$ cat config.mk
export PLATFORM = asap7
export DESIGN_NAME = cavlc_residual_ctrl_flat
export DESIGN_NICKNAME = d
export VERILOG_FILES = /design/src/rtl/cavlc_residual_ctrl_pkg.sv /design/src/rtl/cavlc_residual_ctrl_if.sv /design/src/rtl/cavlc_residual_ctrl_suffix_len.sv /design/src/rtl/cavlc_residual_ctrl.sv /design/src/flat_wrapper.sv
export SDC_FILE = /design/constraint.sdc
export NUM_CORES = 1
export LEC_CHECK = 0
export BUFFER_PORTS_ARGS = -buffer_cell BUFx2_ASAP7_75t_R
export CAP_MARGIN = 20
export CORE_MARGIN = 2
export CORE_UTILIZATION = 35
export CORNER = TC
export CTS_CLUSTER_DIAMETER = 20
export DETAILED_ROUTE_END_ITERATION = 8
export PLACE_DENSITY = 0.61
export SYNTH_ARGS = -nofsm -noshare
export SYNTH_HDL_FRONTEND = slang
export SYNTH_SLANG_ARGS = --single-unit
$ cat constraint.sdc
# times in ps, capacitances in fF
create_clock -name Clk -period 440 [get_ports Clk]
set_input_delay 0 -clock Clk [delete_from_list [all_inputs] [get_ports Clk]]
set_output_delay 0 -clock Clk [all_outputs]
set_load 3 [all_outputs]
$ cat src/rtl/cavlc_residual_ctrl_pkg.sv
`default_nettype none
// ============================================================================
// Module   : cavlc_pkg
// Purpose  : Shared constants and FSM state encoding for the CAVLC residual
//            block sequencer.
// Contents : LEVEL_W, MAX_COEFF, LEN_W, IDX_W, state_e
// Revision : 1.0  initial release
// ============================================================================
package cavlc_pkg;

  localparam int LEVEL_W   = 16;  // signed coefficient width
  localparam int MAX_COEFF = 16;  // level store depth
  localparam int LEN_W     = 6;   // window consume length width
  localparam int IDX_W     = 4;   // coefficient index width

  typedef enum logic [3:0] {
    ST_IDLE = 4'd0,
    ST_CT   = 4'd1,  // wait for window, strobe the coeff_token lookup
    ST_CTW  = 4'd2,  // lookup result valid: latch TC/T1, consume
    ST_T1S  = 4'd3,  // trailing-one sign bits
    ST_LVL  = 4'd4,  // remaining levels via level decoder
    ST_TZ   = 4'd5,  // total_zeros
    ST_RUN  = 4'd6,  // write one coefficient
    ST_RUNW = 4'd7,  // run_before request for the coefficient just written
    ST_DONE = 4'd8
  } state_e;

endpackage
`default_nettype wire

$ cat src/rtl/cavlc_residual_ctrl_if.sv
`default_nettype none
// ============================================================================
// Module   : cavlc_residual_ctrl_if
// Purpose  : Bundles the bit-window, decoder handshakes and coefficient
//            write bus of the CAVLC residual sequencer.
// Modports : master - the sequencer (drives Consume, *Req, Coeff*, status)
//            slave  - the surrounding datapath / decoders / block store
// Revision : 1.0  initial release
// ============================================================================
interface cavlc_residual_ctrl_if #(
  parameter int LEVEL_W = 16
) ();
  import cavlc_pkg::*;

  // control and window
  logic               Start;
  logic [4:0]         MaxNumCoeff;
  logic               BitsValid;
  logic [2:0]         WinTop;
  logic               Consume;
  logic [LEN_W-1:0]   ConsumeLen;
  // coeff_token table
  logic               CtReq;
  logic [4:0]         TotalCoeff;
  logic [1:0]         TrailingOnes;
  logic [4:0]         CtLen;
  // level decoder
  logic               LevelReq;
  logic               LevelAck;
  logic [2:0]         LevelSuffixLen;
  logic               LevelAdj;
  logic [LEVEL_W-1:0] LevelVal;
  logic [5:0]         LevelLen;
  // total_zeros decoder
  logic               ZerosReq;
  logic               ZerosAck;
  logic [4:0]         TotalZeros;
  logic [4:0]         ZerosLen;
  // run_before decoder
  logic               RunReq;
  logic               RunAck;
  logic [4:0]         ZerosLeft;
  logic [3:0]         RunBefore;
  logic [3:0]         RunLen;
  // block store and status
  logic               BlkStart;
  logic               CoeffWrEn;
  logic [IDX_W-1:0]   CoeffIdx;
  logic [LEVEL_W-1:0] CoeffVal;
  logic               Busy;
  logic               Done;
  logic               Error;

  modport master (
    input  Start, MaxNumCoeff, BitsValid, WinTop,
    input  TotalCoeff, TrailingOnes, CtLen,
    input  LevelAck, LevelVal, LevelLen,
    input  ZerosAck, TotalZeros, ZerosLen,
    input  RunAck, RunBefore, RunLen,
    output Consume, ConsumeLen, CtReq,
    output LevelReq, LevelSuffixLen, LevelAdj,
    output ZerosReq, RunReq, ZerosLeft,
    output BlkStart, CoeffWrEn, CoeffIdx, CoeffVal,
    output Busy, Done, Error
  );

  modport slave (
    output Start, MaxNumCoeff, BitsValid, WinTop,
    output TotalCoeff, TrailingOnes, CtLen,
    output LevelAck, LevelVal, LevelLen,
    output ZerosAck, TotalZeros, ZerosLen,
    output RunAck, RunBefore, RunLen,
    input  Consume, ConsumeLen, CtReq,
    input  LevelReq, LevelSuffixLen, LevelAdj,
    input  ZerosReq, RunReq, ZerosLeft,
    input  BlkStart, CoeffWrEn, CoeffIdx, CoeffVal,
    input  Busy, Done, Error
  );

endinterface
`default_nettype wire

$ cat src/rtl/cavlc_residual_ctrl_suffix_len.sv
`default_nettype none
// ============================================================================
// Module   : cavlc_suffix_len
// Purpose  : Tracks the level-prefix suffixLength across the levels of one
//            block and flags the +1 magnitude adjustment for the first level.
// Ports    : clk, rst          clock, synchronous active-high reset
//            init, tc, t1      load initial value from TotalCoeff/TrailingOnes
//            upd, lvl          advance after a decoded level
//            suffix_len        current suffixLength (0..6)
//            level_adj         first level of block with fewer than 3 T1s
// Revision : 1.0  initial release
// ============================================================================
module cavlc_suffix_len #(
  parameter int LEVEL_W = 16
) (
  input  wire logic               clk,
  input  wire logic               rst,
  input  wire logic               init,
  input  wire logic [4:0]         tc,
  input  wire logic [1:0]         t1,
  input  wire logic               upd,
  input  wire logic [LEVEL_W-1:0] lvl,
  output logic      [2:0]         suffix_len,
  output logic                    level_adj
);

  logic [2:0]         suffix_q, suffix_d;
  logic               first_q, first_d;
  logic               t1_lt3_q, t1_lt3_d;
  logic [2:0]         s_bump;
  logic [LEVEL_W-1:0] abs_lvl;
  logic [LEVEL_W-1:0] thresh;

  always_comb begin
    suffix_d = suffix_q;
    first_d  = first_q;
    t1_lt3_d = t1_lt3_q;
    // a zero suffixLength is promoted to 1 before the escalation test
    s_bump   = (suffix_q == 3'd0) ? 3'd1 : suffix_q;
    abs_lvl  = lvl[LEVEL_W-1] ? (~lvl + LEVEL_W'(1)) : lvl;
    thresh   = LEVEL_W'(3) << (s_bump - 3'd1);
    if (init) begin
      suffix_d = ((tc > 5'd10) && (t1 != 2'd3)) ? 3'd1 : 3'd0;
      first_d  = 1'b1;
      t1_lt3_d = (t1 != 2'd3);
    end else if (upd) begin
      suffix_d = ((abs_lvl > thresh) && (s_bump < 3'd6)) ? s_bump + 3'd1 : s_bump;
      first_d  = 1'b0;
    end
  end

  always_ff @(posedge clk) begin
    if (rst) begin
      suffix_q <= 3'd0;
      first_q  <= 1'b0;
      t1_lt3_q <= 1'b0;
    end else begin
      suffix_q <= suffix_d;
      first_q  <= first_d;
      t1_lt3_q <= t1_lt3_d;
    end
  end

  assign suffix_len = suffix_q;
  assign level_adj  = first_q & t1_lt3_q;

endmodule
`default_nettype wire

$ cat src/rtl/cavlc_residual_ctrl.sv
`default_nettype none
// ============================================================================
// Module   : cavlc_residual_ctrl
// Purpose  : Sequences one CAVLC residual-block decode: coeff_token lookup,
//            trailing-one signs, levels, total_zeros and run_before, and
//            writes the placed coefficients to block storage.
// Ports    : Clk, Reset  clock, synchronous active-high reset
//            bus         cavlc_residual_ctrl_if.master (window, decoder
//                        req/ack handshakes, coefficient writes, status)
// Revision : 1.0  initial release
// ============================================================================
module cavlc_residual_ctrl #(
  parameter int LEVEL_W   = cavlc_pkg::LEVEL_W,
  parameter int MAX_COEFF = cavlc_pkg::MAX_COEFF
) (
  input  wire logic              Clk,
  input  wire logic              Reset,
  cavlc_residual_ctrl_if.master  bus
);
  import cavlc_pkg::*;

  localparam logic [LEVEL_W-1:0] POS_ONE = LEVEL_W'(1);
  localparam logic [LEVEL_W-1:0] NEG_ONE = '1;

  state_e            state_q, state_d;
  logic [4:0]        max_q, max_d;
  logic [4:0]        tc_q, tc_d;
  logic [1:0]        t1_q, t1_d;
  logic [4:0]        cnt_q, cnt_d;   // level index being stored / written
  logic [4:0]        pos_q, pos_d;   // next coefficient position
  logic [4:0]        zl_q, zl_d;     // zeros left to place
  logic              err_q, err_d;
  logic              gap_q, gap_d;   // window settles for one cycle after a consume
  logic              lreq_q, lreq_d;
  logic              zreq_q, zreq_d;
  logic              rreq_q, rreq_d;

  logic [LEVEL_W-1:0] lvl_q [MAX_COEFF];

  logic              consume;
  logic [LEN_W-1:0]  consume_len;
  logic              ct_req, blk_start, done;
  logic              wr_en;
  logic [IDX_W-1:0]  wr_idx;
  logic [LEVEL_W-1:0] wr_val;
  logic              t1_wr, lvl_wr, sfx_init, sfx_upd;
  logic              win_ok;
  logic [5:0]        tz_sum;
  logic [2:0]        sfx_len;
  logic              sfx_adj;

  assign win_ok = bus.BitsValid & ~gap_q;
  assign tz_sum = {1'b0, tc_q} + {1'b0, bus.TotalZeros};
  assign gap_d  = consume;

  always_comb begin
    state_d     = state_q;
    max_d       = max_q;
    tc_d        = tc_q;
    t1_d        = t1_q;
    cnt_d       = cnt_q;
    pos_d       = pos_q;
    zl_d        = zl_q;
    err_d       = err_q;
    lreq_d      = lreq_q;
    zreq_d      = zreq_q;
    rreq_d      = rreq_q;
    consume     = 1'b0;
    consume_len = '0;
    ct_req      = 1'b0;
    blk_start   = 1'b0;
    done        = 1'b0;
    wr_en       = 1'b0;
    wr_idx      = '0;
    wr_val      = '0;
    t1_wr       = 1'b0;
    lvl_wr      = 1'b0;
    sfx_init    = 1'b0;
    sfx_upd     = 1'b0;

    unique case (state_q)
      ST_IDLE: begin
        if (bus.Start) begin
          blk_start = 1'b1;
          max_d     = bus.MaxNumCoeff;
          err_d     = 1'b0;
          state_d   = ST_CT;
        end
      end

      ST_CT: begin
        if (win_ok) begin
          ct_req  = 1'b1;
          state_d = ST_CTW;
        end
      end

      ST_CTW: begin
        consume     = 1'b1;
        consume_len = {1'b0, bus.CtLen};
        tc_d        = bus.TotalCoeff;
        t1_d        = bus.TrailingOnes;
        cnt_d       = 5'd0;
        sfx_init    = 1'b1;
        if (bus.TotalCoeff == 5'd0) begin
          state_d = ST_DONE;
        end else if (bus.TotalCoeff > max_q) begin
          err_d   = 1'b1;
          state_d = ST_DONE;
        end else if (bus.TrailingOnes != 2'd0) begin
          state_d = ST_T1S;
        end else begin
          state_d = ST_LVL;
        end
      end

      ST_T1S: begin
        if (win_ok) begin
          t1_wr       = 1'b1;
          consume     = 1'b1;
          consume_len = {4'd0, t1_q};
          if (tc_q > {3'd0, t1_q}) begin
            cnt_d   = {3'd0, t1_q};
            state_d = ST_LVL;
          end else begin
            state_d = ST_TZ;
          end
        end
      end

      ST_LVL: begin
        if (lreq_q) begin
          if (bus.LevelAck) begin
            consume     = 1'b1;
            consume_len = bus.LevelLen;
            lreq_d      = 1'b0;
            lvl_wr      = 1'b1;
            sfx_upd     = 1'b1;
            cnt_d       = cnt_q + 5'd1;
            if (cnt_q + 5'd1 == tc_q) state_d = ST_TZ;
          end
        end else if (win_ok) begin
          lreq_d = 1'b1;
        end
      end

      ST_TZ: begin
        if (tc_q == max_q) begin
          // block is full: no zeros to place, no total_zeros in the stream
          pos_d   = tc_q - 5'd1;
          zl_d    = 5'd0;
          cnt_d   = 5'd0;
          state_d = ST_RUN;
        end else if (zreq_q) begin
          if (bus.ZerosAck) begin
            consume     = 1'b1;
            consume_len = {1'b0, bus.ZerosLen};
            zreq_d      = 1'b0;
            if (tz_sum > {1'b0, max_q}) begin
              err_d   = 1'b1;
              state_d = ST_DONE;
            end else begin
              pos_d   = 5'(tz_sum - 6'd1);
              zl_d    = bus.TotalZeros;
              cnt_d   = 5'd0;
              state_d = ST_RUN;
            end
          end
        end else if (win_ok) begin
          zreq_d = 1'b1;
        end
      end

      ST_RUN: begin
        wr_en  = 1'b1;
        wr_idx = IDX_W'(pos_q);
        wr_val = lvl_q[IDX_W'(cnt_q)];
        if (cnt_q == tc_q - 5'd1) begin
          state_d = ST_DONE;
        end else if (zl_q != 5'd0) begin
          state_d = ST_RUNW;
        end else begin
          pos_d = pos_q - 5'd1;
          cnt_d = cnt_q + 5'd1;
        end
      end

      ST_RUNW: begin
        if (rreq_q) begin
          if (bus.RunAck) begin
            consume     = 1'b1;
            consume_len = {2'd0, bus.RunLen};
            rreq_d      = 1'b0;
            if ({1'b0, bus.RunBefore} > zl_q) begin
              err_d   = 1'b1;
              state_d = ST_DONE;
            end else begin
              pos_d   = pos_q - {1'b0, bus.RunBefore} - 5'd1;
              zl_d    = zl_q - {1'b0, bus.RunBefore};
              cnt_d   = cnt_q + 5'd1;
              state_d = ST_RUN;
            end
          end
        end else if (win_ok) begin
          rreq_d = 1'b1;
        end
      end

      ST_DONE: begin
        done    = 1'b1;
        state_d = ST_IDLE;
      end

      default: state_d = ST_IDLE;
    endcase
  end

  always_ff @(posedge Clk) begin
    if (Reset) begin
      state_q <= ST_IDLE;
      max_q   <= 5'd0;
      tc_q    <= 5'd0;
      t1_q    <= 2'd0;
      cnt_q   <= 5'd0;
      pos_q   <= 5'd0;
      zl_q    <= 5'd0;
      err_q   <= 1'b0;
      gap_q   <= 1'b0;
      lreq_q  <= 1'b0;
      zreq_q  <= 1'b0;
      rreq_q  <= 1'b0;
    end else begin
      state_q <= state_d;
      max_q   <= max_d;
      tc_q    <= tc_d;
      t1_q    <= t1_d;
      cnt_q   <= cnt_d;
      pos_q   <= pos_d;
      zl_q    <= zl_d;
      err_q   <= err_d;
      gap_q   <= gap_d;
      lreq_q  <= lreq_d;
      zreq_q  <= zreq_d;
      rreq_q  <= rreq_d;
    end
  end

  // Level store: T1 signs fill the low entries (WinTop[2] is the first T1),
  // decoded levels follow in bitstream order.
  always_ff @(posedge Clk) begin
    if (t1_wr) begin
      for (int k = 0; k < 3; k++) begin
        if (k < int'(t1_q)) lvl_q[k] <= bus.WinTop[2-k] ? NEG_ONE : POS_ONE;
      end
    end
    if (lvl_wr) lvl_q[IDX_W'(cnt_q)] <= bus.LevelVal;
  end

  cavlc_suffix_len #(
    .LEVEL_W (LEVEL_W)
  ) u_suffix_len (
    .clk        (Clk),
    .rst        (Reset),
    .init       (sfx_init),
    .tc         (bus.TotalCoeff),
    .t1         (bus.TrailingOnes),
    .upd        (sfx_upd),
    .lvl        (bus.LevelVal),
    .suffix_len (sfx_len),
    .level_adj  (sfx_adj)
  );

  assign bus.Consume        = consume;
  assign bus.ConsumeLen     = consume_len;
  assign bus.CtReq          = ct_req;
  assign bus.LevelReq       = lreq_q;
  assign bus.LevelSuffixLen = sfx_len;
  assign bus.LevelAdj       = lreq_q & sfx_adj;
  assign bus.ZerosReq       = zreq_q;
  assign bus.RunReq         = rreq_q;
  assign bus.ZerosLeft      = zl_q;
  assign bus.BlkStart       = blk_start;
  assign bus.CoeffWrEn      = wr_en;
  assign bus.CoeffIdx       = wr_idx;
  assign bus.CoeffVal       = wr_val;
  assign bus.Busy           = (state_q != ST_IDLE);
  assign bus.Done           = done;
  assign bus.Error          = err_q;

endmodule
`default_nettype wire
$ cat src/flat_wrapper.sv
// flat-port wrapper written by rule: the top's interface ports become plain ports
module cavlc_residual_ctrl_flat import cavlc_pkg::*;
#(
  parameter int LEVEL_W   = cavlc_pkg::LEVEL_W,
  parameter int MAX_COEFF = cavlc_pkg::MAX_COEFF
)
  (Clk, Reset, bus_Start, bus_MaxNumCoeff, bus_BitsValid, bus_WinTop, bus_TotalCoeff, bus_TrailingOnes, bus_CtLen, bus_LevelAck, bus_LevelVal, bus_LevelLen, bus_ZerosAck, bus_TotalZeros, bus_ZerosLen, bus_RunAck, bus_RunBefore, bus_RunLen, bus_Consume, bus_ConsumeLen, bus_CtReq, bus_LevelReq, bus_LevelSuffixLen, bus_LevelAdj, bus_ZerosReq, bus_RunReq, bus_ZerosLeft, bus_BlkStart, bus_CoeffWrEn, bus_CoeffIdx, bus_CoeffVal, bus_Busy, bus_Done, bus_Error);
  cavlc_residual_ctrl_if #(.LEVEL_W(LEVEL_W)) bus_i ();
  input  wire logic Clk;
  input  wire logic Reset;
  input wire logic [$bits(bus_i.Start)-1:0] bus_Start;
  input wire logic [$bits(bus_i.MaxNumCoeff)-1:0] bus_MaxNumCoeff;
  input wire logic [$bits(bus_i.BitsValid)-1:0] bus_BitsValid;
  input wire logic [$bits(bus_i.WinTop)-1:0] bus_WinTop;
  input wire logic [$bits(bus_i.TotalCoeff)-1:0] bus_TotalCoeff;
  input wire logic [$bits(bus_i.TrailingOnes)-1:0] bus_TrailingOnes;
  input wire logic [$bits(bus_i.CtLen)-1:0] bus_CtLen;
  input wire logic [$bits(bus_i.LevelAck)-1:0] bus_LevelAck;
  input wire logic [$bits(bus_i.LevelVal)-1:0] bus_LevelVal;
  input wire logic [$bits(bus_i.LevelLen)-1:0] bus_LevelLen;
  input wire logic [$bits(bus_i.ZerosAck)-1:0] bus_ZerosAck;
  input wire logic [$bits(bus_i.TotalZeros)-1:0] bus_TotalZeros;
  input wire logic [$bits(bus_i.ZerosLen)-1:0] bus_ZerosLen;
  input wire logic [$bits(bus_i.RunAck)-1:0] bus_RunAck;
  input wire logic [$bits(bus_i.RunBefore)-1:0] bus_RunBefore;
  input wire logic [$bits(bus_i.RunLen)-1:0] bus_RunLen;
  output wire logic [$bits(bus_i.Consume)-1:0] bus_Consume;
  output wire logic [$bits(bus_i.ConsumeLen)-1:0] bus_ConsumeLen;
  output wire logic [$bits(bus_i.CtReq)-1:0] bus_CtReq;
  output wire logic [$bits(bus_i.LevelReq)-1:0] bus_LevelReq;
  output wire logic [$bits(bus_i.LevelSuffixLen)-1:0] bus_LevelSuffixLen;
  output wire logic [$bits(bus_i.LevelAdj)-1:0] bus_LevelAdj;
  output wire logic [$bits(bus_i.ZerosReq)-1:0] bus_ZerosReq;
  output wire logic [$bits(bus_i.RunReq)-1:0] bus_RunReq;
  output wire logic [$bits(bus_i.ZerosLeft)-1:0] bus_ZerosLeft;
  output wire logic [$bits(bus_i.BlkStart)-1:0] bus_BlkStart;
  output wire logic [$bits(bus_i.CoeffWrEn)-1:0] bus_CoeffWrEn;
  output wire logic [$bits(bus_i.CoeffIdx)-1:0] bus_CoeffIdx;
  output wire logic [$bits(bus_i.CoeffVal)-1:0] bus_CoeffVal;
  output wire logic [$bits(bus_i.Busy)-1:0] bus_Busy;
  output wire logic [$bits(bus_i.Done)-1:0] bus_Done;
  output wire logic [$bits(bus_i.Error)-1:0] bus_Error;
  assign bus_i.Start = bus_Start;
  assign bus_i.MaxNumCoeff = bus_MaxNumCoeff;
  assign bus_i.BitsValid = bus_BitsValid;
  assign bus_i.WinTop = bus_WinTop;
  assign bus_i.TotalCoeff = bus_TotalCoeff;
  assign bus_i.TrailingOnes = bus_TrailingOnes;
  assign bus_i.CtLen = bus_CtLen;
  assign bus_i.LevelAck = bus_LevelAck;
  assign bus_i.LevelVal = bus_LevelVal;
  assign bus_i.LevelLen = bus_LevelLen;
  assign bus_i.ZerosAck = bus_ZerosAck;
  assign bus_i.TotalZeros = bus_TotalZeros;
  assign bus_i.ZerosLen = bus_ZerosLen;
  assign bus_i.RunAck = bus_RunAck;
  assign bus_i.RunBefore = bus_RunBefore;
  assign bus_i.RunLen = bus_RunLen;
  assign bus_Consume = bus_i.Consume;
  assign bus_ConsumeLen = bus_i.ConsumeLen;
  assign bus_CtReq = bus_i.CtReq;
  assign bus_LevelReq = bus_i.LevelReq;
  assign bus_LevelSuffixLen = bus_i.LevelSuffixLen;
  assign bus_LevelAdj = bus_i.LevelAdj;
  assign bus_ZerosReq = bus_i.ZerosReq;
  assign bus_RunReq = bus_i.RunReq;
  assign bus_ZerosLeft = bus_i.ZerosLeft;
  assign bus_BlkStart = bus_i.BlkStart;
  assign bus_CoeffWrEn = bus_i.CoeffWrEn;
  assign bus_CoeffIdx = bus_i.CoeffIdx;
  assign bus_CoeffVal = bus_i.CoeffVal;
  assign bus_Busy = bus_i.Busy;
  assign bus_Done = bus_i.Done;
  assign bus_Error = bus_i.Error;
  cavlc_residual_ctrl #(.LEVEL_W(LEVEL_W), .MAX_COEFF(MAX_COEFF)) u_core (.Clk(Clk), .Reset(Reset), .bus(bus_i));
endmodule
==> results_dict.tcl, run 1 <==
set metrics [dict create \
    status "finished with violations" \
    failed_checks "negative setup slack" \
    core.rowCount 95 \
    grt_usage_pct 7.472 \
    holdCritStartpoint "Reset" \
    die_x_um 29.90 \
    filler_cell_count 3217 \
    final_util_pct 39.49 \
    critical_setup_path_kind "reg -> out" \
    grt_pass1_vias 15730 \
    power.density_cell_area_mw_per_mm2 9739 \
    timing.critical_path.required_ps 440 \
    mappedNetlistArea_um2 234.8 \
    max_clock_freq_ghz 2.149 \
    rr_worst_depth 13 \
    ys_seq_elements 300 \
    syn2layout_area_growth_pct 11.38 \
    worst_setup_path_start_kind "flip-flop" \
    cts_tree "built" \
    finish.net_count 2154 \
    numPortBuffers 111 \
    die_height_um 29.90 \
    ys_top_cells_by_area "DFFHQNx1_ASAP7_75t_R (37%), AO21x1_ASAP7_75t_R (11%), NOR2x1_ASAP7_75t_R (8.7%), OA211x2_ASAP7_75t_R (7.6%), NAND2x1_ASAP7_75t_R (5.4%)" \
    timing.setup.tns_ps -237.0 \
    final_antenna_net_count 0 \
    drt_pass1_iterations 4 \
    setup_viol 17 \
    synth.distinct_cells 40 \
    cts_root_buf "BUFx8_ASAP7_75t_R" \
    clkLatencyLatePin_ps 89 \
    antenna_cells_inserted 0 \
    wl_per_cell_um 2.497 \
    top_level_ports 112 \
    regToRegSetupSlack_ps -3 \
    via_count 17700 \
    grt-ovfl-total 0 \
    worst-path-buf-inv 3 \
    timing.critical_path.fanout_max 88 \
    syn_avg_cell_area_um2 0.1216 \
    netlist.area_leader.share_pct 37.26 \
    setup_ws_ps -25.34 \
    report.final.slew_viol_count 0 \
    synth_sequential_area_ratio_pct 37.26 \
    cts-htree-levels 1 \
    max_slew_margin_pct 37.65 \
    postSynthCellCount 1931 \
    path_common_cell "OA211x2_ASAP7_75t_R" \
    cp_top_family "compound AO/OA/AOI/OAI gates" \
    final.min_clock_period_ps 465.3 \
    final-hold-violation-count 0 \
    clk_pin_slew_worst_paths_ps 19 \
    initial_core_utilization_pct 35.46 \
    worstSetupEndpointType "primary output" \
    final_layout_size_suffix_gt1_share_pct 30.83 \
    regToRegStartpoint "u_core.tc_q[0]" \
    period_share_pct 105.8 \
    cpPeakStageDelay_ps 78 \
    wirelength_mm 5.818 \
    cap_violations 0 \
    dp_hpwl_mm 3.883 \
    vdd_ir_drop_max_v 0.004435 \
    fin_worst_skew_ps 10.03 \
    final.hold.worst_slack_ps 1.047 \
    cts.sink_count 300 \
    synth_fp_nets 2005 \
    hold-path-cell-count 6 \
    floorplan.core_area_um2 662.1 \
    cts_made_buffers 18 \
    worstHoldPathType "in -> reg" \
    drt-vias-per-instance 7.598 \
    synth-main-ff-cell "DFFHQNx1_ASAP7_75t_R" \
    drt_first_iter_violations 495 \
    setup_repair_after_global_routing_missed_its_margin "yes" \
    drc_errors 0 \
    global_route_wire_length_before_repair_mm 8.715 \
    worstPathCellList "BUFx12f, BUFx24, OA211x2, AO21x1, OA211x2, OA21x2, BUFx2" \
    power.static_leakage_nw 259.7 \
    rr_endpoint "u_core.bus.ZerosLeft[3]" \
    max-clock-path-buffers 3 \
    post-synth-top-area-cell "DFFHQNx1_ASAP7_75t_R" \
    cp.arrival_ps 465 \
    async_flop_share_pct 0 \
    ys_warn_count 1 \
    worst_pin_slew_ps 199.5 \
    largest_net_degree_at_the_start_of_global_routing 111 \
    critical-path-slowest-cell "DFFHQNx3_ASAP7_75t_R" \
    final_wtd_congestion 0.5836 \
    total_die_area_um2 893.9 \
]
==> worst max path at each step <==
stage | start | end | slack, ps | cells past startpoint
after detailed placement | u_core.tc_q[0] | u_core.cnt_q[1] | -9 | 12
after global placement | u_core.tc_q[0] | flip-flop | -3 | 12
final | flip-flop | bus_CoeffVal[1] | -25 | 7
after floorplan | u_core.tc_q[0] | u_core.pos_q[0] | -22 | 14
after CTS | u_core.tc_q[0] | u_core.bus.ZerosLeft[2] | -5 | 13
after global routing | u_core.tc_q[0] | u_core.bus.ZerosLeft[2] | -15 | 13
==> cell type report <==
type,instances,area (um2),share of cell area (%)
multi-input combinational,1262,126.4,48.32
timing repair buffer,296,23.97,9.167
clock buffer,28,7.436,2.844
tap,238,6.940,2.654
clock inverter,4,0.3645,0.1394
inverter,202,8.865,3.390
sequential,300,87.54,33.48
==> synthesized netlist by cell type, drive strengths merged, types with 4 or more instances <==
cell type / n
AOI211: 7
AO221: 38
OAI21: 5
XNOR2: 17
AND4: 20
AND2: 43
OA222: 5
BUF: 167
NAND3: 4
OR3: 72
FA: 7
OA21: 42
OR2: 16
OR4: 13
XOR2: 15
AO32: 5
OR5: 7
OA31: 5
INV: 202
AOI21: 8
AND5: 5
NOR2: 234
NAND2: 144
AOI22: 4
AND3: 75
MAJ: 6
DFFHQN: 300
OA211: 153
AO21: 294
==> timing repair <==
| item | CTS | global route |
|---|---|---|
| hold endpoints to repair | 280 | 3 |
| gates cloned | 0 | 1 |
| setup endpoints to repair | 18 | 34 |
| setup buffers | 5 | 5 |
| gates resized for setup | 3 | 6 |
| hold buffers | 114 | 3 |
| pin swaps | 4 | 23 |
==> state kept, by name, indices dropped and copies added, names as in the netlist, 2 cells and up, named ones only <==
register	cells
u_core.state_q	4
u_core.t1_q	2
u_core.u_suffix_len.suffix_len	3
u_core.max_q	5
u_core.cnt_q	5
u_core.bus.ZerosLeft	5
u_core.pos_q	4
u_core.lvl_q	256
u_core.tc_q	5
==> through the flow <==
| step | area [um2] | worst slack, ps | power [mW] | instances |
|---|---|---|---|---|
| floorplan | 234.9 | -21.70 | 1.754 | 1931 |
| global placement | 243.3 | -2.982 | 1.870 | 2169 |
| detailed placement | 243.3 | -8.656 | 1.875 | 2169 |
| CTS | 260.0 | -5.266 | 2.546 | 2320 |
| global route | 261.5 | -14.68 | 2.613 | 2330 |
| finish | 261.5 | -25.34 | 2.546 | 2330 |
==> cells in the final DEF (no fill, tap or decap), drive strengths merged, types with 38 or more instances in the layout <==
master | Yosys | final
AO21 | 294 | 294
BUF | 167 | 324
NOR2 | 234 | 234
AO221 | 38 | 38
NAND2 | 144 | 144
INV | 202 | 206
DFFHQN | 300 | 300
AND3 | 75 | 75
AND2 | 43 | 43
OR3 | 72 | 72
OA211 | 153 | 153
OA21 | 42 | 42
==> per-layer routing <==
layer | global-route usage [%] | vias up | wire length, um
M2 | 16.59 | 9725 | 2164
M3 | 16.35 | 997 | 2977
M6 | 0 | 0 | 0
M1 | - | 6855 | -
M4 | 1.635 | 127 | 514
M7 | 0 | - | 0
M5 | 1.356 | 0 | 162
==> power breakdown <==
group	total (mW)	switching, mW	internal, mW
combinational	0.923	0.474	0.449
sequential	0.967	0.0537	0.913
clock	0.656	0.298	0.358
==> cells by family after synthesis <==
family	synth area share [%]
DFF	37.26
buffers and inverters	9.049
xor gates and xnor gates	2.192
and+or+nand+nor	24.28
AOI/OAI and AO/OA	26.27
adders and majority gates	0.9440
==> worst min-delay path, stage by stage <==
cell and delay [ps]:
BUFx2_ASAP7_75t_R 13, BUFx2_ASAP7_75t_R 16, BUFx2_ASAP7_75t_R 15, BUFx2_ASAP7_75t_R 22, OR5x1_ASAP7_75t_R 27, OAI22x1_ASAP7_75t_R 11
Power figures use the tool's default switching activity.
==> inputs of run 2 (changes only) <==
- PLACE_DENSITY: 0.61 -> 0.59
- clock period: 440 -> 560 ps (I/O delays scaled with it)
==> run 2 against run 1 <==
  * The flow now finishes without violations
  * Sequential power is 19% lower
  * First-iteration DRC count is 7.3% lower
  * Sequential share of layout area is 0.81 points higher
  * Critical endpoint is now bus_CoeffVal[4]
==> results_dict.tcl, run 2 (synthesis results as in run 1) <==
set metrics [dict create \
    status "completed" \
    m4_wirelength_um 472 \
    setup_ws_ps 68.28 \
    largest_net_degree_at_the_start_of_global_routing 110 \
    syn2layout_area_growth_pct 8.751 \
    layout.cells.most_common "DFFHQNx1_ASAP7_75t_R" \
    multi_input_area_um2 126.0 \
    cts-htree-levels 1 \
    cp.arrival_ps 492 \
    grt-ovfl-total 0 \
    timing.critical_path.fanout_max 37 \
    path_common_cell "OA211x2_ASAP7_75t_R" \
    grt_usage_pct 7.826 \
    drt_first_iter_violations 459 \
    top_level_ports 112 \
    initial_core_utilization_pct 35.46 \
    seq_area_um2 87.54 \
    routed-wl-m3_mm 3.115 \
    worstSetupEndpointType "primary output" \
    drt_pass1_iterations 4 \
    postCtsSetupBuffers 0 \
    wirelength_mm 6.077 \
    largest_register_ff_count 256 \
    commonest_non_fill_non_tap_cells_in_the_layout "DFFHQNx1_ASAP7_75t_R (298), AO21x1_ASAP7_75t_R (294), NOR2x1_ASAP7_75t_R (234)" \
    worstHoldPathType "in -> reg" \
    numPortBuffers 111 \
    final_layout_size_suffix_gt1_share_pct 28.73 \
    antenna_cells_inserted 0 \
    vdd_ir_drop_max_v 0.002774 \
    die_x_um 29.90 \
    final_wtd_congestion 0.5579 \
    filler_cell_count 3187 \
    final.min_clock_period_ps 491.7 \
    critical_setup_path_kind "reg -> out" \
    worstPathCellList "INVx1, OA211x2, AO21x1, OA211x2, OA21x2, BUFx2" \
    cts_made_buffers 19 \
    wl_per_cell_um 2.668 \
    max_clock_freq_ghz 2.034 \
    core.rowCount 95 \
    timing.critical_path.required_ps 560 \
    grt_pass1_vias 15750 \
    via_count 17770 \
    largest_register_by_flop_count "u_core.lvl_q" \
    cts_root_buf "BUFx8_ASAP7_75t_R" \
    clk_pin_slew_worst_paths_ps 16 \
    regToRegSetupSlack_ps 74 \
    wl_m2_mm 2.310 \
    worst-path-buf-inv 2 \
    setup_viol 0 \
    timing.setup.tns_ps 0 \
    worst_pin_slew_ps 240.9 \
    cts_tree "built" \
    finish.net_count 2103 \
    cap_violations 0 \
    setup_repair_after_global_routing_missed_its_margin "no" \
    critical-path-slowest-cell "DFFHQNx3_ASAP7_75t_R" \
    report.final.slew_viol_count 0 \
    drc_errors 0 \
    max_slew_margin_pct 24.73 \
    power.density_cell_area_mw_per_mm2 7758 \
    global_route_wire_length_before_repair_mm 8.997 \
    floorplan.core_area_um2 662.1 \
    dpl_worst_slack_ps 86.37 \
    max-clock-path-buffers 3 \
    period_share_pct 87.81 \
    cts.sink_count 300 \
    cp_top_family "compound AO/OA/AOI/OAI gates" \
    total_die_area_um2 893.9 \
    power.static_leakage_nw 245.4 \
    fin_worst_skew_ps 6.802 \
    clkLatencyLatePin_ps 88 \
    final-hold-violation-count 0 \
    final_antenna_net_count 0 \
    worst_setup_path_start_kind "flip-flop" \
    cpPeakStageDelay_ps 117 \
    drt-vias-per-instance 7.799 \
    dp_hpwl_mm 3.845 \
    die_height_um 29.90 \
]
==> run 2: cell count changes in the layout (fill, tap and decap cells not counted), sizes merged <==
cell / change
INV: -3
BUF: -50
CKINVDC: +1
==> run 2: metrics by stage <==
step	total power, mW	instance area, um2	hold slack (ps)	std cells	util (%)
after floorplan	1.377	234.8	8.201	1931	-
after global placement	1.468	239.1	35.81	2130	36.11
after detailed placement	1.470	239.1	35.91	2130	36.11
after CTS	1.982	255.3	0.1274	2278	38.56
after global routing	2.031	255.3	0.5286	2278	38.56
final	1.981	255.3	3.908	2278	38.56
==> run 2: area by class of cell <==
class | count | share of cell area [%]
clock buffers | 30 | 2.861
clock inverters | 2 | 0.1713
inverters | 202 | 3.461
multi-input cells | 1262 | 49.37
flip-flops and latches | 300 | 34.29
well taps | 238 | 2.718
repair buffers | 244 | 7.133
==> run 2: worst min-delay path: stages <==
cell	delay, ps
BUFx2_ASAP7_75t_R	15
AND3x1_ASAP7_75t_R	24
AO21x1_ASAP7_75t_R	16
OR3x1_ASAP7_75t_R	14
OA211x2_ASAP7_75t_R	22
==> run 2: power breakdown <==
group	leakage, nW	switching (mW)	internal (mW)
sequential	64.7	0.0606	0.719
combinational	169	0.358	0.337
clock	11.4	0.233	0.272
total	245	0.652	1.33
==> run 2: final timing paths <==
check                                   startpoint                       to  depth (start not counted)
worst max-delay path                     flip-flop          bus_CoeffVal[4]                          6
worst min-delay path             bus_TotalZeros[1]  u_core.bus.ZerosLeft[1]                          5
worst max register to register      u_core.tc_q[0]          u_core.pos_q[3]                         11
worst min register to register  u_core.lvl_q[2][0]       u_core.lvl_q[2][0]                          1
==> run 2: layer usage <==
layer | GRT usage (%) | vias up | share of wire, %
M1 | - | 6753 | -
M2 | 17.59 | 9968 | 38
M3 | 17.05 | 925 | 51
M4 | 1.507 | 119 | 7.8
M5 | 1.493 | 0 | 2.9
M6 | 0 | 0 | 0
M7 | 0 | - | 0
==> run 2: repair_timing <==
item	4_1_cts	5_1_grt
hold buffers	116	0
resized for setup	0	0
hold endpoints to repair	291	0
==> inputs of run 3 (changes only) <==
- SYNTH_HIERARCHICAL: not set -> 1
- SYNTH_MINIMUM_KEEP_SIZE: not set -> 0
==> run 3 against run 2 <==
  * Die area increased by 1.7%
  * Highest routed layer unchanged
  * Power fell by 0.58%
  * Sequential share of layout area fell by 0.70 points
  * Routed wire length shrank 4.2%
  * Clock skew up 4.2 ps
  * Global-route usage decreased by 0.41 points
  * Core utilization about the same
  * Final cell count up 1.9%
  * Sequential power down 2.7%
==> results_dict.tcl, run 3 <==
set metrics [dict create \
    via_count 17640 \
    dp_hpwl_mm 3.866 \
    core.rowCount 96 \
    drc_errors 0 \
    max_clock_freq_ghz 1.891 \
    power_mw 1.969 \
    setup.worst_path.start "u_core/tc_q[1]" \
    drt_pass1_iterations 4 \
    cts-htree-levels 1 \
    total_die_area_um2 908.7 \
    worstSetupEndpointType "flip-flop" \
    power.density_cell_area_mw_per_mm2 7555 \
    placedInstanceArea_um2 244.6 \
    timing.setup.tns_ps 0 \
    period_share_pct 94.45 \
    antenna_cells_inserted 0 \
    yosysMostFrequentCell "DFFHQNx1_ASAP7_75t_R" \
    wirelength_mm 5.819 \
    post-synth-top-area-cell "DFFHQNx1_ASAP7_75t_R" \
    synth_sequential_area_ratio_pct 36.56 \
    syn2layout_area_growth_pct 8.940 \
    power.static_leakage_nw 251.4 \
    setup_viol 0 \
    regToRegStartpoint "u_core/tc_q[1]" \
    worstHoldPathType "in -> reg" \
    regToRegSetupSlack_ps 31 \
    critical_setup_path_kind "reg -> reg" \
    cts_root_buf "BUFx8_ASAP7_75t_R" \
    globalRoutem3Util_pct 15.79 \
    synth-main-ff-cell "DFFHQNx1_ASAP7_75t_R" \
    design_area_um2 260.6 \
    timing.critical_path.required_ps 634 \
    synth.distinct_cells 56 \
    postCtsSetupBuffers 0 \
    grt-busiest-layer "M2" \
    synth_commonest_cells "DFFHQNx1_ASAP7_75t_R (300), AO21x1_ASAP7_75t_R (287), NOR2x1_ASAP7_75t_R (261), INVx1_ASAP7_75t_R (190), OA211x2_ASAP7_75t_R (161)" \
    cts.sink_count 300 \
    finish.net_count 2141 \
    final_util_pct 38.55 \
    clk_pin_slew_worst_paths_ps 18 \
    final.min_clock_period_ps 528.9 \
    cts_tree "built" \
    die_height_um 30.15 \
    status "completed" \
    die_x_um 30.15 \
    async_flop_share_pct 0 \
    synth_fp_nets 2029 \
    grt_usage_pct 7.416 \
    rr_worst_depth 9 \
    max_slew_margin_pct 38.39 \
    cts_made_buffers 18 \
    final_wtd_congestion 0.5646 \
    timing.critical_path.fanout_max 16 \
    grt-ovfl-total 0 \
    cap_violations 0 \
    layout.cells.most_common "DFFHQNx1_ASAP7_75t_R" \
    wl_per_cell_um 2.507 \
    filler_cell_count 3312 \
    fin_worst_skew_ps 10.98 \
    postSynthCellCount 1956 \
    final-hold-violation-count 0 \
    syn_avg_cell_area_um2 0.1223 \
    final_antenna_net_count 0 \
    grtUsagem2_pct 17.06 \
    largest_register_by_flop_count "u_core/lvl_q" \
    worst_setup_path_start_kind "flip-flop" \
    ys_warn_count 34 \
    largest_net_degree_at_the_start_of_global_routing 82 \
    cp.arrival_ps 603 \
    ys_top_cells_by_area "DFFHQNx1_ASAP7_75t_R (37%), AO21x1_ASAP7_75t_R (10%), NOR2x1_ASAP7_75t_R (9.5%), OA211x2_ASAP7_75t_R (7.8%), NAND2x1_ASAP7_75t_R (5.3%)" \
    worst_pin_slew_ps 197.1 \
    final.hold.worst_slack_ps 3.334 \
    commonest_non_fill_non_tap_cells_in_the_layout "DFFHQNx1_ASAP7_75t_R (298), AO21x1_ASAP7_75t_R (287), NOR2x1_ASAP7_75t_R (261)" \
    drt_first_iter_violations 501 \
    global_route_wire_length_before_repair_mm 8.668 \
    clkLatencyLatePin_ps 92 \
    mappedNetlistArea_um2 239.3 \
    grt_pass1_vias 15700 \
    report.final.slew_viol_count 0 \
    floorplan.core_area_um2 676.0 \
    vdd_ir_drop_max_v 0.002523 \
    numPortBuffers 111 \
    largest_register_ff_count 256 \
    global_route.usage.m4_pct 1.477 \
    setup_repair_after_global_routing_missed_its_margin "no" \
    ys_seq_elements 300 \
    hold-path-cell-count 4 \
    netlist.area_leader.share_pct 36.56 \
    drt-vias-per-instance 7.602 \
    initial_core_utilization_pct 35.39 \
    final_layout_size_suffix_gt1_share_pct 30.10 \
    top_level_ports 112 \
    max-clock-path-buffers 3 \
]
## run 3: area by class of cell
class	instances	area (um2)	share of cell area [%]
clock buffer	26	7.130	2.735
clock inverter	6	1.035	0.3972
inverter	197	8.821	3.384
multi-input combinational	1310	130.9	50.20
sequential	300	87.54	33.59
tap	241	7.028	2.696
timing repair buffer	241	18.24	6.998
## run 3: timing repair
item,in CTS,in global routing
hold buffers,108,0
gates resized for setup,0,0
endpoints found under the hold margin,288,0
## run 3: worst min-delay path by stage
stage / from / endpoint / slack (ps)
finish: bus_LevelVal[14] / u_core/lvl_q[14][14] / 3
global route: bus_LevelVal[12] / u_core/lvl_q[15][12] / 1
CTS: bus_TrailingOnes[1] / u_core/state_q[0] / 0.2
detailed placement: bus_ZerosAck / u_core/bus.ZerosReq / 36
global placement: bus_ZerosAck / u_core/bus.ZerosReq / 35
floorplan: bus_LevelVal[0] / u_core/lvl_q[13][0] / 8
## run 3: power by group
| group | switching (mW) | total (mW) | internal [mW] |
|---|---|---|---|
| logic | 0.352 | 0.698 | 0.345 |
| clock network | 0.237 | 0.513 | 0.275 |
| registers | 0.0474 | 0.759 | 0.711 |
| total | 0.637 | 1.97 | 1.33 |
## run 3: cells by family (layout without fill, tap and decap cells)
| kind of cell | after synthesis | count (layout) | synth area share [%] |
|---|---|---|---|
| AOI/OAI and AO/OA | 610 | 610 | 27.03 |
| xor gates and xnor gates | 32 | 32 | 2.151 |
| adders and majority gates | 9 | 9 | 0.6825 |
| buffers and inverters | 346 | 470 | 8.745 |
| DFF | 300 | 300 | 36.56 |
| and+or+nand+nor | 659 | 659 | 24.83 |
## run 3: through the flow
stage	std cells	worst slack (ps)
floorplan	1956	66.19
finish	2321	31.11
global route	2321	9.712
detailed placement	2181	37.17
CTS	2321	35.12
global placement	2181	45.37
## run 3: critical path, stage by stage, from the launching register on
cell,delay [ps]
DFFHQNx1_ASAP7_75t_R,96
INVx8_ASAP7_75t_R,20
FAx1_ASAP7_75t_R,119
OAI22x1_ASAP7_75t_R,32
AO32x1_ASAP7_75t_R,35
AO32x1_ASAP7_75t_R,32
AND4x2_ASAP7_75t_R,23
OR4x2_ASAP7_75t_R,71
NOR2x1_ASAP7_75t_R,40
AO32x1_ASAP7_75t_R,36
## run 3: metal layers
layer	wire length [um]	share of wire [%]
M7	0	0
M3	2896	50
M5	180	3.1
M2	2302	40
M4	439	7.5
M6	0	0
